==> src/rtl/uart_pkg.sv <==
// Shared types and constants for the UART receive/transmit blocks.
package uart_pkg;

    localparam int DATA_BITS   = 8;
    localparam int DIV_W       = 8;
    localparam int DIV_MIN_DEF = 4;

    typedef enum logic [2:0] {
        S_IDLE,
        S_START,
        S_DATA,
`ifdef UART_RX_PARITY_EN
        S_PARITY,
`endif
        S_STOP
    } rx_state_e;

    // Bit period actually used by the receiver: the measured value, floored at dmin.
    function automatic logic [DIV_W-1:0] eff_div(input logic [DIV_W-1:0] div,
                                                 input logic [DIV_W-1:0] dmin);
        return (div < dmin) ? dmin : div;
    endfunction

endpackage

==> src/rtl/uart_bit_timer.sv <==
// Loadable down-counter; expire is high while enabled and the count sits at zero.
module uart_bit_timer
    import uart_pkg::*;
(
    input  logic             clk,
    input  logic             rst_n,
    input  logic             en,
    input  logic             load,
    input  logic [DIV_W-1:0] load_val,
    output logic             expire
);

    logic [DIV_W-1:0] cnt;

    always_ff @(posedge clk) begin
        if (!rst_n)
            cnt <= '0;
        else if (load)
            cnt <= load_val;
        else if (en && cnt != '0)
            cnt <= cnt - 1'b1;
    end

    assign expire = en && (cnt == '0);

endmodule

==> src/rtl/uart_rx_autobaud.sv <==
// 8N1 byte receiver driven by the auto-baud bit period; ABAUD holds it idle.
// Optional even-parity bit and perr output when UART_RX_PARITY_EN is defined.
module uart_rx_autobaud
    import uart_pkg::*;
#(
    parameter int DIV_MIN = DIV_MIN_DEF
) (
    input  logic                 clk,
    input  logic                 rst_n,
    input  logic                 UxRX,
    input  logic                 ABAUD,
    input  logic [DIV_W-1:0]     baud_div,
    input  logic                 rx_ack,
    input  logic                 err_clr,
    output logic [DATA_BITS-1:0] rx_data,
    output logic                 UxRXIF,
    output logic                 rx_valid,
    output logic                 ferr,
    output logic                 oerr,
    output logic                 busy
`ifdef UART_RX_PARITY_EN
    ,
    output logic                 perr
`endif
);

    localparam logic [DIV_W-1:0] DMIN = DIV_W'(DIV_MIN);

    rx_state_e              state_q, state_d;
    logic                   rx_m, rx_s, rx_q;
    logic [DIV_W-1:0]       div_eff, d_q, tmr_val;
    logic                   tmr_load, expire;
    logic [2:0]             bit_idx;
    logic [DATA_BITS-1:0]   shreg;
    logic                   shift_en, idx_clr, acc_stb, fe_stb, par_bad;
    logic                   take, ovr;

    // Synchroniser idles high so reset never looks like a start edge.
    always_ff @(posedge clk) begin
        if (!rst_n) begin
            rx_m <= 1'b1;
            rx_s <= 1'b1;
            rx_q <= 1'b1;
        end else begin
            rx_m <= UxRX;
            rx_s <= rx_m;
            rx_q <= rx_s;
        end
    end

    assign div_eff = eff_div(baud_div, DMIN);
    assign busy    = (state_q != S_IDLE);

    uart_bit_timer u_tmr (
        .clk      (clk),
        .rst_n    (rst_n),
        .en       (busy),
        .load     (tmr_load),
        .load_val (tmr_val),
        .expire   (expire)
    );

    always_ff @(posedge clk) begin
        if (!rst_n)
            state_q <= S_IDLE;
        else
            state_q <= state_d;
    end

    always_comb begin
        state_d  = state_q;
        tmr_load = 1'b0;
        tmr_val  = d_q - 1'b1;
        shift_en = 1'b0;
        idx_clr  = 1'b0;
        acc_stb  = 1'b0;
        fe_stb   = 1'b0;
        par_bad  = 1'b0;
        case (state_q)
            S_IDLE: begin
                if (rx_q && !rx_s) begin
                    state_d  = S_START;
                    tmr_load = 1'b1;
                    tmr_val  = (div_eff >> 1) - 1'b1;
                end
            end
            S_START: begin
                if (expire) begin
                    if (rx_s) begin
                        state_d = S_IDLE;
                    end else begin
                        state_d  = S_DATA;
                        tmr_load = 1'b1;
                        idx_clr  = 1'b1;
                    end
                end
            end
            S_DATA: begin
                if (expire) begin
                    shift_en = 1'b1;
                    tmr_load = 1'b1;
                    if (bit_idx == 3'd7) begin
`ifdef UART_RX_PARITY_EN
                        state_d = S_PARITY;
`else
                        state_d = S_STOP;
`endif
                    end
                end
            end
`ifdef UART_RX_PARITY_EN
            S_PARITY: begin
                if (expire) begin
                    par_bad  = (rx_s != ^shreg);
                    state_d  = S_STOP;
                    tmr_load = 1'b1;
                end
            end
`endif
            S_STOP: begin
                if (expire) begin
                    acc_stb = rx_s;
                    fe_stb  = !rx_s;
                    state_d = S_IDLE;
                end
            end
            default: state_d = S_IDLE;
        endcase
        // Auto-baud owns the line: drop everything, touch no flags.
        if (ABAUD) begin
            state_d  = S_IDLE;
            tmr_load = 1'b0;
            shift_en = 1'b0;
            idx_clr  = 1'b0;
            acc_stb  = 1'b0;
            fe_stb   = 1'b0;
            par_bad  = 1'b0;
        end
    end

    always_ff @(posedge clk) begin
        if (!rst_n) begin
            d_q     <= DMIN;
            bit_idx <= '0;
            shreg   <= '0;
        end else begin
            if (state_q == S_IDLE && tmr_load)
                d_q <= div_eff;
            if (idx_clr)
                bit_idx <= '0;
            else if (shift_en) begin
                shreg[bit_idx] <= rx_s;
                bit_idx        <= bit_idx + 3'd1;
            end
        end
    end

    assign take = acc_stb && (!UxRXIF || rx_ack);
    assign ovr  = acc_stb && UxRXIF && !rx_ack;

    // Error flags: a same-cycle set beats err_clr.
    always_ff @(posedge clk) begin
        if (!rst_n) begin
            rx_data  <= '0;
            UxRXIF   <= 1'b0;
            rx_valid <= 1'b0;
            ferr     <= 1'b0;
            oerr     <= 1'b0;
        end else begin
            rx_valid <= take;
            if (take) begin
                rx_data <= shreg;
                UxRXIF  <= 1'b1;
            end else if (rx_ack) begin
                UxRXIF  <= 1'b0;
            end
            ferr <= fe_stb | (ferr & ~err_clr);
            oerr <= ovr    | (oerr & ~err_clr);
        end
    end

`ifdef UART_RX_PARITY_EN
    always_ff @(posedge clk) begin
        if (!rst_n)
            perr <= 1'b0;
        else
            perr <= par_bad | (perr & ~err_clr);
    end
`endif

endmodule
==> config.mk <==
export PLATFORM = asap7
export DESIGN_NAME = uart_rx_autobaud
export DESIGN_NICKNAME = d
export VERILOG_FILES = /design/src/rtl/uart_pkg.sv /design/src/rtl/uart_bit_timer.sv /design/src/rtl/uart_rx_autobaud.sv
export SDC_FILE = /design/constraint.sdc
export NUM_CORES = 1
export LEC_CHECK = 0
export ABC_AREA = 1
export BUFFER_PORTS_ARGS = -buffer_cell BUFx2_ASAP7_75t_R
export CAP_MARGIN = 20
export CORE_MARGIN = 1.5
export CORE_UTILIZATION = 41
export CORNER = TC
export CTS_BUF_LIST = BUFx4_ASAP7_75t_R BUFx8_ASAP7_75t_R
export CTS_CLUSTER_DIAMETER = 25
export CTS_CLUSTER_SIZE = 14
export DETAILED_ROUTE_END_ITERATION = 16
export PLACE_DENSITY = 0.62
export SYNTH_ARGS = -nofsm -noshare
export SYNTH_HDL_FRONTEND = slang
export SYNTH_SLANG_ARGS = --single-unit
==> constraint.sdc <==
# times in ps, capacitances in fF
create_clock -name clk -period 260 [get_ports clk]
set_input_delay 26 -clock clk [delete_from_list [all_inputs] [get_ports clk]]
set_output_delay 26 -clock clk [all_outputs]
set_load 0.5 [all_outputs]
# Yosys cells after proc, flatten, opt, wreduce, memory -nomap -nowiden

Cells that the tools add are included.

Add/subtract/negate cells: 4
$mul: 0
Div/mod/pow operators: 0
$lt $le $gt $ge: 3
Equality and inequality tests: 9
Shift operators: 0
Multiplexer cells: 33
Bitwise gates (word level): 7
Reductions and logical operators: 22

Operators with widths:

| cell                | count |
|---|---|
| $mux 8              | 5 |
| $mux 1              | 18 |
| $sub 8x1->8 const B | 2 |
| $mux 3              | 5 |
| $pmux 3 s4          | 1 |
| $ne 2x2->1 const B  | 5 |
| $bwmux 8            | 1 |
| $logic_and 1x1->1   | 8 |
| $logic_not 8->1     | 1 |
| $lt 8x3->1 const B  | 1 |
| $reduce_bool 8->1   | 1 |
| $sub 7x1->8 const B | 1 |
| $eq 3x2->1 const B  | 2 |
| $reduce_and 5->1    | 1 |
| $lt 3x4->1 const B  | 1 |
| $reduce_bool 2->1   | 2 |
| $reduce_or 2->1     | 2 |
| $add 3x1->3 const B | 1 |
| $demux 1 s3         | 1 |
| $eq 3x1->1 const B  | 1 |
| $eq 3x3->1 const B  | 1 |
| $ge 3x1->1 const B  | 1 |
| $logic_not 1->1     | 3 |
| $logic_not 3->1     | 1 |
| 8 further kinds     | 12 |

Bits in registers: 45
Latch bits: 0
Memory bits (writable): 0
Bits in read-only memories: 0
Input bits: 14
Logic and storage cells: 91
Memories: 0

# Logic depth before layout (Yosys ltp)

Gate-level depths: netlist of the first run.

Depth after elaboration: 8
Depth in mapped cells: 10

# Cells and area by module

Synthesis of the first run repeated with hierarchy kept, for this count alone.

Cells, all modules: 324
Area, all modules: 39.672 um^2

Modules (own cells, without submodules):

| module           | times used | cells an instance | area each (um^2) |
|---|---|---|---|
| uart_rx_autobaud | 1          | 245               | 30.385 |
| uart_bit_timer   | 1          | 79                | 9.287 |

# Least setup slack after synthesis of the first run

No wires, ideal clock.

Path kind: flip-flop to flip-flop
Start: register u_tmr.cnt[0]
End: register u_tmr.cnt[1]
Setup time: 21.5 ps
Data arrival time: 269.4 ps
Data required time: 238.5 ps
Setup slack: -30.8 ps
Stages on the path, launching flop included: 10
Period minus slack after synthesis: 290.8 ps
Path through: DFFHQNx1 > NAND2x2 > INVx1 > NAND3x1 > NOR2x1 > NAND2x1 > OAI21x1 > NOR2x2 > NAND2x1 > AOI21x1

Word-level cells in the longest chain between the ends: 6

RTL lines:

| item                                               | RTL line                                       | text |
|---|---|---|
| from (decl)                                        | uart_bit_timer.sv:13                           | `logic [DIV_W-1:0] cnt;` |
| from (signal assigned)                             | uart_bit_timer.sv:19                           | `cnt <= load_val;` |
| from (signal assigned)                             | uart_bit_timer.sv:21                           | `cnt <= cnt - 1'b1;` |
| $logic_not 8->1                                    | uart_bit_timer.sv:24                           | `assign expire = en && (cnt == '0);` |
| $logic_and 1x1->1                                  | uart_bit_timer.sv:24                           |  |
| $mux 1, on equally long branches                   | uart_rx_autobaud.sv:99, uart_rx_autobaud.sv:88 |  |
| $pmux 1 s3                                         | uart_rx_autobaud.sv:79                         | `case (state_q)` |
| $mux 1                                             | uart_rx_autobaud.sv:130                        | `if (ABAUD) begin` |
| $mux 8 / $reduce_bool 2->1 (equally long branches) | -                                              |  |

Several ways; a longest one is shown, not always the timed one. The select of a mux whose other input is x is not followed.
A chain may end at the register's enable or synchronous reset.

# Final worst setup path of the first run

Start: register u_tmr.cnt[1]
End: register u_tmr.cnt[2]

The elaborated chain is that of the path after synthesis.

==> results of run 1 <==
[cells in the final DEF, fill, tap and decap left out, types with 12 or more instances in the layout]
| cell | instances |
|---|---|
| BUFx3 | 51 |
| OAI21x1 | 28 |
| BUFx2 | 35 |
| AND2x2 | 12 |
| DFFHQNx1 | 44 |
| NOR2x1 | 33 |
| NAND2x1 | 47 |
| OA21x2 | 24 |
| AOI21x1 | 34 |
| INVx1 | 57 |
[final timing paths]
check                from            to  cells after the start
max          u_tmr.cnt[1]  u_tmr.cnt[2]                      9
min reg2reg          rx_m          rx_s                      1
max reg2reg  u_tmr.cnt[1]  u_tmr.cnt[2]                      9
min           baud_div[0]        d_q[0]                      4
[repair_timing]
item | 4_1_cts | 5_1_grt
resized for setup | 1 | 17
setup buffers | 3 | 6
setup endpoints to repair | 22 | 29
pin swaps | 16 | 15
cloned | 0 | 3
hold endpoints to repair | 10 | 0
hold buffers | 9 | 0
[registers in the layout, summed over array words and instances (netlist names)]
name       count
bit_idx        3
u_tmr.cnt      8
d_q            8
shreg          8
rx_m           1
state_q        2
UxRXIF         1
rx_data        8
rx_q           1
rx_valid       1
oerr           1
ferr           1
rx_s           1
[per-layer routing]
layer  up-vias  routed length [um]  GRT usage [%]
M1        1274                   -              -
M2        1635                 344           14.0
M3          81                 369           11.2
M4          15                  42           1.27
M5           0                  18           1.65
M6           0                   0              0
M7           -                   0              0
[cell type report]
type,count,area share (%)
clock buffers,5,0.966
clock inverters,3,0.524
inverters,59,5.08
repair buffers,92,14.9
flip-flops and latches,44,24.3
multi-input cells,234,50.2
well taps,72,3.97
[worst max-delay path: stages, from the launching register on]
cell	delay, ps
DFFHQNx1	64
NAND2x2	24
INVx1	14
NAND3x1	23
NOR2x1	22
NAND2x1	20
OAI21x1	24
NOR2x2	32
NAND2x1	16
AOI21x1	14
[cells by family (layout without fill, tap and decap cells)]
group	after synthesis	after routing	share of synthesized area, %
buffers and inverters	71	159	8.87
and+or+nand+nor	131	132	32.0
xor gates and xnor gates	6	6	2.30
AOI/OAI and AO/OA	96	96	26.1
DFF	44	44	30.7
[power breakdown]
| group | total [W] | internal, W | switching [W] | leakage (nW) |
|---|---|---|---|---|
| combinational | 0.000193 | 0.0000924 | 0.000101 | 40.9 |
| clock | 0.000117 | 0.0000416 | 0.0000750 | 0.929 |
| sequential | 0.000217 | 0.000210 | 0.00000643 | 9.66 |
| total | 0.000526 | 0.000344 | 0.000182 | 51.5 |
[through the flow]
step	utilization, %	setup WS [ps]	TNS, ps	instance area (um^2)	std cells
after floorplan	-	-27.1	-460	41.8	348
after global placement	50.2	-11.3	-112	49.0	480
after detailed placement	50.2	-15.6	-183	49.0	480
after CTS	52.0	-7.98	-113	50.8	500
after global routing	54.1	-22.4	-466	52.8	509
final	54.1	-8.21	-132	52.8	509
==> impl_metrics.py, run 1 <==
metrics = {
    "worst_setup_path": {
        "start_kind": "register",
        "reg2reg_slack_ps": -8,
        "crit_arrival_ps": 313,
        "critPathKind": "register to register",
        "crit_path_end_kind": "register",
        "required_ps": 305,
        "path_max_fanout": 7,
    },
    "synthesis": {
        "synthFlopType": "DFFHQNx1",
        "yosys_warnings": 1,
        "ys_seq_area_share_pct": 30.7,
        "syn_avg_cell_area_um2": 0.120,
        "synth_area_leaders": "DFFHQNx1 (31%), NAND2x1 (10%), AOI21x1 (9.5%)",
        "async_flop_share_pct": 0,
        "synth_nets": 362,
        "netlist_area_um2": 41.8,
        "synth_cell_types": 28,
        "synth_top_cell_by_area": "DFFHQNx1",
        "synthCells": 348,
        "synthTopCellsByCount": "INVx1 (58), NAND2x1 (49), DFFHQNx1 (44)",
        "synth_top_area_share_pct": 30.7,
        "ys_seq_elements": 44,
        "synthMostInstantiatedCell": "INVx1",
    },
    "route": {
        "drt-initial-drc-count": 42,
        "firstDrtPassIters": 2,
        "routed_wl_um": 774,
        "vias": 3005,
        "routed_via_density": 5.90,
        "ant_nets": 0,
        "wl_per_cell_um": 1.52,
        "drc": 0,
    },
    "clock_tree": {
        "clk_latency_ps": 59,
        "numCtsBuffers": 5,
        "clock-sinks": 44,
        "cts.clk_slew.worst_paths_ps": 27,
        "cts_tree": "built",
        "cts_max_level": 2,
        "clk_path_buf_depth": 2,
        "clockRootBuffer": "BUFx4",
    },
    "sta": {
        "rsz0062_at_grt": "yes",
        "skew_ps": 3.56,
        "fin_ws_ps": -8.21,
        "slew_viol_final": 0,
        "fin_crit_sh_pct": 103,
        "fin_hold_ws_ps": 4.57,
        "setup_viol": 25,
        "finalHoldViolCount": 0,
        "post-route-min-period_ps": 268,
        "fmax_mhz": 3730,
        "maxSlewHeadroom_pct": 74.0,
        "worstMarginPinSlew_ps": 83.1,
    },
    "global_route": {
        "grt_max_degree": 17,
        "track_usage_pct": 5.78,
        "grt_pass1_wl_um": 1300,
        "grt_pass1_vias": 2887,
        "grt-ovfl-total": 0,
    },
    "pwr": {
        "powerDensity_nw_per_um2": 9960,
        "irDropWorstVdd_mv": 3.29,
        "leakage_nw": 51.5,
        "p_total_w": 0.000526,
    },
    "die": {
        "die_w_um": 13.1,
        "core-area_um2": 97.6,
        "start_util_pct": 42.8,
        "row_count": 36,
        "dieHeight_um": 13.1,
        "dieArea_um2": 171,
        "io-pin-count": 27,
    },
    "placement": {
        "dp_hpwl_um": 596,
        "io_buffers": 26,
        "gp_congestion": 0.525,
    },
    "final_layout": {
        "nFillCells": 535,
        "nNetsFinal": 450,
        "register_area_um2": 12.8,
        "n_antenna_cell": 0,
        "syn_to_final_growth_pct": 26.5,
        "multi_input_comb_area_um2": 26.6,
        "drive_gt1_share_pct": 38.0,
    },
    "status": {
        "status": "complete, but fails checks",
        "violations": "setup timing",
    },
    "job": {
        "drv_cap": 0,
    },
    "hold_path": {
        "hold_path.class": "input pin to register",
    },
}
No activity file was read; power rests on OpenSTA's default activity.
==> run 2, diff against run 1 <==
PLACE_DENSITY = default   (was 0.62)
==> impl_metrics.py, run 2 (same netlist as run 1, synthesis figures left out) <==
metrics = {
    "pwr": {
        "seq_power_share_pct": 41.5,
        "switching_share_pct": 34.7,
        "leakage_nw": 51.8,
        "p_switching_w": 0.000181,
        "powerDensity_nw_per_um2": 9860,
        "p_int_w": 0.000341,
        "p_clk_share_pct": 22.3,
        "irDropWorstVdd_mv": 3.01,
        "pwr-share-comb_pct": 36.2,
    },
    "worst_setup_path": {
        "worstReg2RegStart": "u_tmr.cnt[3]",
        "critical_path_buf_inv_count": 2,
        "path_max_fanout": 6,
        "critPathKind": "register to register",
        "reg2reg_to": "u_tmr.cnt[5]",
        "crit_path_end_kind": "register",
        "start_kind": "register",
        "max_stage_delay_ps": 60,
        "crit_path_top_delay_cell": "DFFHQNx1",
        "crit_top_cell": "NOR2x1",
        "required_ps": 307,
        "cp_top_family": "simple AND/OR/NAND/NOR gates",
        "ff2ff_path_depth": 10,
        "crit_arrival_ps": 319,
        "critical_path.cell_chain": "NAND2x1, NOR2x1, NAND3x1, NOR2x1, BUFx3, NOR2x1, BUFx6f, OA21x2, AOI21x1, AOI21x1",
        "reg2reg_slack_ps": -13,
    },
    "sta": {
        "fin_hold_ws_ps": 4.41,
        "fmax_mhz": 3670,
        "fin_ws_ps": -12.8,
        "maxSlewHeadroom_pct": 54.2,
        "fin_crit_sh_pct": 105,
        "setup_viol": 21,
        "post-route-min-period_ps": 273,
        "slew_viol_final": 0,
        "rsz0062_at_grt": "yes",
        "finalHoldViolCount": 0,
        "worstMarginPinSlew_ps": 147,
        "tns_ps": -121,
        "skew_ps": 3.85,
    },
    "placement": {
        "place_inst": 485,
        "dp_hpwl_um": 609,
        "place_area_um2": 49.4,
        "io_buffers": 26,
        "gp_congestion": 0.540,
    },
    "final_layout": {
        "finalNonFillerCells": 510,
        "mostFrequentLayoutCells": "INVx1 (57), BUFx3 (52), NAND2x1 (45)",
        "n_antenna_cell": 0,
        "nFillCells": 548,
        "layout_commonest_cell": "INVx1",
        "finalInstanceArea_um2": 52.9,
        "nNetsFinal": 451,
        "syn_to_final_growth_pct": 26.5,
        "drive_gt1_share_pct": 38.1,
    },
    "route": {
        "routed_via_density": 5.93,
        "drc": 0,
        "drt-initial-drc-count": 36,
        "ant_nets": 0,
        "route.m3.wl_um": 375,
        "firstDrtPassIters": 3,
        "routed_wl_um": 782,
        "wl_per_cell_um": 1.53,
        "dr_wl_m4_um": 46,
        "routedLengthm2_um": 348,
        "vias": 3022,
    },
    "global_route": {
        "grt_max_degree": 22,
        "grt_pass1_wl_um": 1280,
        "grt_pass1_vias": 2863,
        "track_usage_pct": 5.75,
        "grt-ovfl-total": 0,
    },
    "clock_tree": {
        "cts_tree": "built",
        "cts_max_level": 2,
        "numCtsBuffers": 5,
        "clock-sinks": 44,
        "cts.clk_slew.worst_paths_ps": 29,
        "clk_path_buf_depth": 2,
        "clockRootBuffer": "BUFx4",
        "clk_latency_ps": 59,
    },
    "hold_path": {
        "min_path_cells": 4,
        "min-delay-start": "baud_div[0]",
        "holdPathEnd": "d_q[0]",
        "hold_path.class": "input pin to register",
    },
    "status": {
        "violations": "setup timing",
        "status": "complete, but fails checks",
    },
    "die": {
        "row_count": 36,
        "start_util_pct": 42.8,
        "dieHeight_um": 13.1,
        "die_w_um": 13.1,
        "core-area_um2": 97.6,
        "dieArea_um2": 171,
        "io-pin-count": 27,
    },
    "job": {
        "drv_cap": 0,
    },
}
[run 2: cell count changes in the layout (fill, tap and decap cells not counted), sizes merged]
cell | previous run | this run
BUF | 97 | 98
[run 2: final cells by class]
cell class,instances,area (um^2),share of cell area (%)
clock inverters,3,0.277,0.524
multi-input cells,234,26.5,50.1
repair buffers,93,7.98,15.1
well taps,72,2.10,3.97
clock buffers,5,0.510,0.966
inverters,59,2.68,5.08
flip-flops and latches,44,12.8,24.3
[run 2: metal layers]
metal | GRT usage, % | part of all wire, % | vias to the layer above
M3 | 11.5 | 48 | 94
M6 | 0 | 0 | 0
M5 | 1.19 | 1.5 | 0
M4 | 1.67 | 5.9 | 16
M1 | - | - | 1278
M7 | 0 | 0 | -
M2 | 13.6 | 45 | 1634
[run 2: repair_timing]
item	4_1_cts	5_1_grt
cloned	0	2
setup endpoints to repair	20	30
hold buffers	9	0
hold endpoints to repair	10	0
setup buffers	3	3
gates resized for setup	1	20
pin swaps	17	14
[run 2: per-stage QoR]
step | total power, W | setup slack [ps] | util, %
6_report | 0.000521 | -12.8 | 54.1
5_1_grt | 0.000540 | -22.7 | 54.1
4_1_cts | 0.000510 | -10.9 | 52.4
3_5_place_dp | 0.000392 | -14.5 | 50.6
3_3_place_gp | 0.000391 | -10.5 | 50.6
2_1_floorplan | 0.000342 | -27.1 | -
[run 2: worst max-delay path by stage]
stage / end / slack [ps] / cells past startpoint / from
floorplan: u_tmr.cnt[1] / -27 / 9 / u_tmr.cnt[4]
global placement: u_tmr.cnt[3] / -10 / 9 / u_tmr.cnt[3]
detailed placement: u_tmr.cnt[5] / -15 / 9 / u_tmr.cnt[3]
CTS: u_tmr.cnt[4] / -11 / 9 / u_tmr.cnt[2]
global route: u_tmr.cnt[4] / -23 / 11 / u_tmr.cnt[3]
finish: u_tmr.cnt[5] / -13 / 10 / u_tmr.cnt[3]
[run 2: power by group through the flow]
stage | registers [W] | logic, W | clock network [W]
2_1_floorplan | 0.000227 | 0.000115 | 0
3_3_place_gp | 0.000225 | 0.000166 | 0
3_5_place_dp | 0.000225 | 0.000167 | 0
4_1_cts | 0.000216 | 0.000175 | 0.000118
5_1_grt | 0.000217 | 0.000197 | 0.000126
6_report | 0.000216 | 0.000189 | 0.000116
[run 2: worst reg2reg max path: cells and delay by family, from the launching register on]
family | cells | stage delay (ps)
simple gates | 5 | 102
buf+inv | 2 | 46
compound gates | 3 | 54
flops | 1 | 60
==> run 3, diff against run 2 <==
HOLD_SLACK_MARGIN = 5.0   (was default)
==> impl_metrics.py, run 3 (same netlist as run 1, synthesis figures left out) <==
metrics = {
    "clock_tree": {
        "numCtsBuffers": 5,
        "clockRootBuffer": "BUFx4",
        "cts_tree": "built",
        "clock-sinks": 44,
        "clk_latency_ps": 59,
        "cts_max_level": 2,
        "clk_path_buf_depth": 2,
        "cts.clk_slew.worst_paths_ps": 30,
    },
    "placement": {
        "place_area_um2": 49.4,
        "place_inst": 485,
        "dp_hpwl_um": 609,
        "io_buffers": 26,
        "gp_congestion": 0.540,
        "place_ws_ps": -14.5,
    },
    "sta": {
        "fin_hold_ws_ps": 7.54,
        "slew_viol_final": 0,
        "maxSlewHeadroom_pct": 54.0,
        "fmax_mhz": 3680,
        "post-route-min-period_ps": 272,
        "skew_ps": 3.90,
        "fin_crit_sh_pct": 105,
        "fin_ws_ps": -11.9,
        "worstMarginPinSlew_ps": 147,
        "setup_viol": 23,
        "finalHoldViolCount": 0,
        "rsz0062_at_grt": "yes",
    },
    "global_route": {
        "grt_max_degree": 22,
        "grt-ovfl-total": 0,
        "grt_pass1_wl_um": 1290,
        "grt_pass1_vias": 2887,
        "track_usage_pct": 5.78,
    },
    "die": {
        "die_w_um": 13.1,
        "io-pin-count": 27,
        "dieArea_um2": 171,
        "dieHeight_um": 13.1,
        "core-area_um2": 97.6,
        "row_count": 36,
        "start_util_pct": 42.8,
    },
    "pwr": {
        "leakage_nw": 52.0,
        "irDropWorstVdd_mv": 3.01,
        "powerDensity_nw_per_um2": 9840,
    },
    "route": {
        "firstDrtPassIters": 3,
        "vias": 3015,
        "drc": 0,
        "routed_wl_um": 785,
        "drt-initial-drc-count": 33,
        "routedLengthm2_um": 345,
        "ant_nets": 0,
        "route.m3.wl_um": 378,
        "wl_per_cell_um": 1.53,
        "routed_via_density": 5.88,
        "dr_wl_m4_um": 48,
    },
    "worst_setup_path": {
        "crit_path_top_delay_cell": "DFFHQNx1",
        "crit_top_cell": "NOR2x1",
        "start_kind": "register",
        "critical_path.cell_chain": "NAND2x1, NOR2x1, NAND3x1, NOR2x1, BUFx3, NOR2x1, BUFx6f, OA21x2, AOI21x1, AOI21x1",
        "required_ps": 307,
        "path_max_fanout": 6,
        "critPathKind": "register to register",
        "cp_top_family": "simple AND/OR/NAND/NOR gates",
        "critical_path_buf_inv_count": 2,
        "crit_arrival_ps": 319,
        "crit_path_end_kind": "register",
        "max_stage_delay_ps": 60,
    },
    "final_layout": {
        "finalInstanceArea_um2": 53.1,
        "finalNonFillerCells": 513,
        "drive_gt1_share_pct": 38.5,
        "register_area_um2": 12.8,
        "layout_commonest_cell": "INVx1",
        "final_util_pct": 54.4,
        "nNetsFinal": 454,
        "syn_to_final_growth_pct": 27.0,
        "n_antenna_cell": 0,
        "multi_input_comb_area_um2": 26.5,
        "mostFrequentLayoutCells": "INVx1 (57), BUFx3 (52), NAND2x1 (45)",
        "nFillCells": 550,
    },
    "job": {
        "drv_cap": 0,
    },
    "hold_path": {
        "hold_path.class": "input pin to register",
    },
    "status": {
        "violations": "setup timing",
        "status": "complete, but fails checks",
    },
}
run 3: changes by cell type in the layout (fill, tap and decap cells not counted):
cell / before / now
BUFx2: 35 / 38
run 3: layout make-up:
cell class,instances,area share [%]
Sequential cell,44,24.2
Clock inverter,3,0.522
Tap cell,72,3.96
Inverter,59,5.05
Clock buffer,5,0.962
Timing Repair Buffer,96,15.4
Multi-Input combinational cell,234,49.9
run 3: per-layer routing:
layer / up-vias / global-route usage [%] / share of wire, %
M4: 16 / 1.67 / 6.1
M7: - / 0 / 0
M1: 1284 / - / -
M3: 98 / 11.6 / 48
M6: 0 / 0 / 0
M2: 1617 / 13.6 / 44
M5: 0 / 1.19 / 1.5
run 3: report_power, final:
group / switching [W] / leakage (nW) / internal [W]
sequential: 0.00000611 / 9.66 / 0.000210
combinational: 0.0000996 / 41.4 / 0.0000896
clock: 0.0000753 / 0.929 / 0.0000414
run 3: what timing repair did:
| action | in CTS | in global routing |
|---|---|---|
| resized for setup | 1 | 20 |
| pin swaps | 17 | 14 |
| endpoints found under the hold margin | 11 | 0 |
| hold buffers | 12 | 0 |
| cloned | 0 | 2 |
| setup endpoints to repair | 20 | 30 |
| setup buffers | 3 | 3 |
run 3: path summary, 6_finish.rpt:
path	startpoint	endpoint	slack, ps	depth (start not counted)
setup / recovery	u_tmr.cnt[3]	u_tmr.cnt[5]	-12	10
hold / removal	baud_div[4]	d_q[4]	8	3
setup reg to reg	u_tmr.cnt[3]	u_tmr.cnt[5]	-12	10
hold reg to reg	rx_m	rx_s	47	1
run 3: worst min-delay path, stage by stage:
cell    delay (ps)
BUFx2           15
BUFx2           21
OA21x2          24
run 3: through the flow:
| step | TNS [ps] | power, W |
|---|---|---|
| floorplan | -460 | 0.000342 |
| global placement | -83.4 | 0.000391 |
| detailed placement | -133 | 0.000392 |
| CTS | -69.4 | 0.000511 |
| global route | -441 | 0.000540 |
| finish | -120 | 0.000522 |
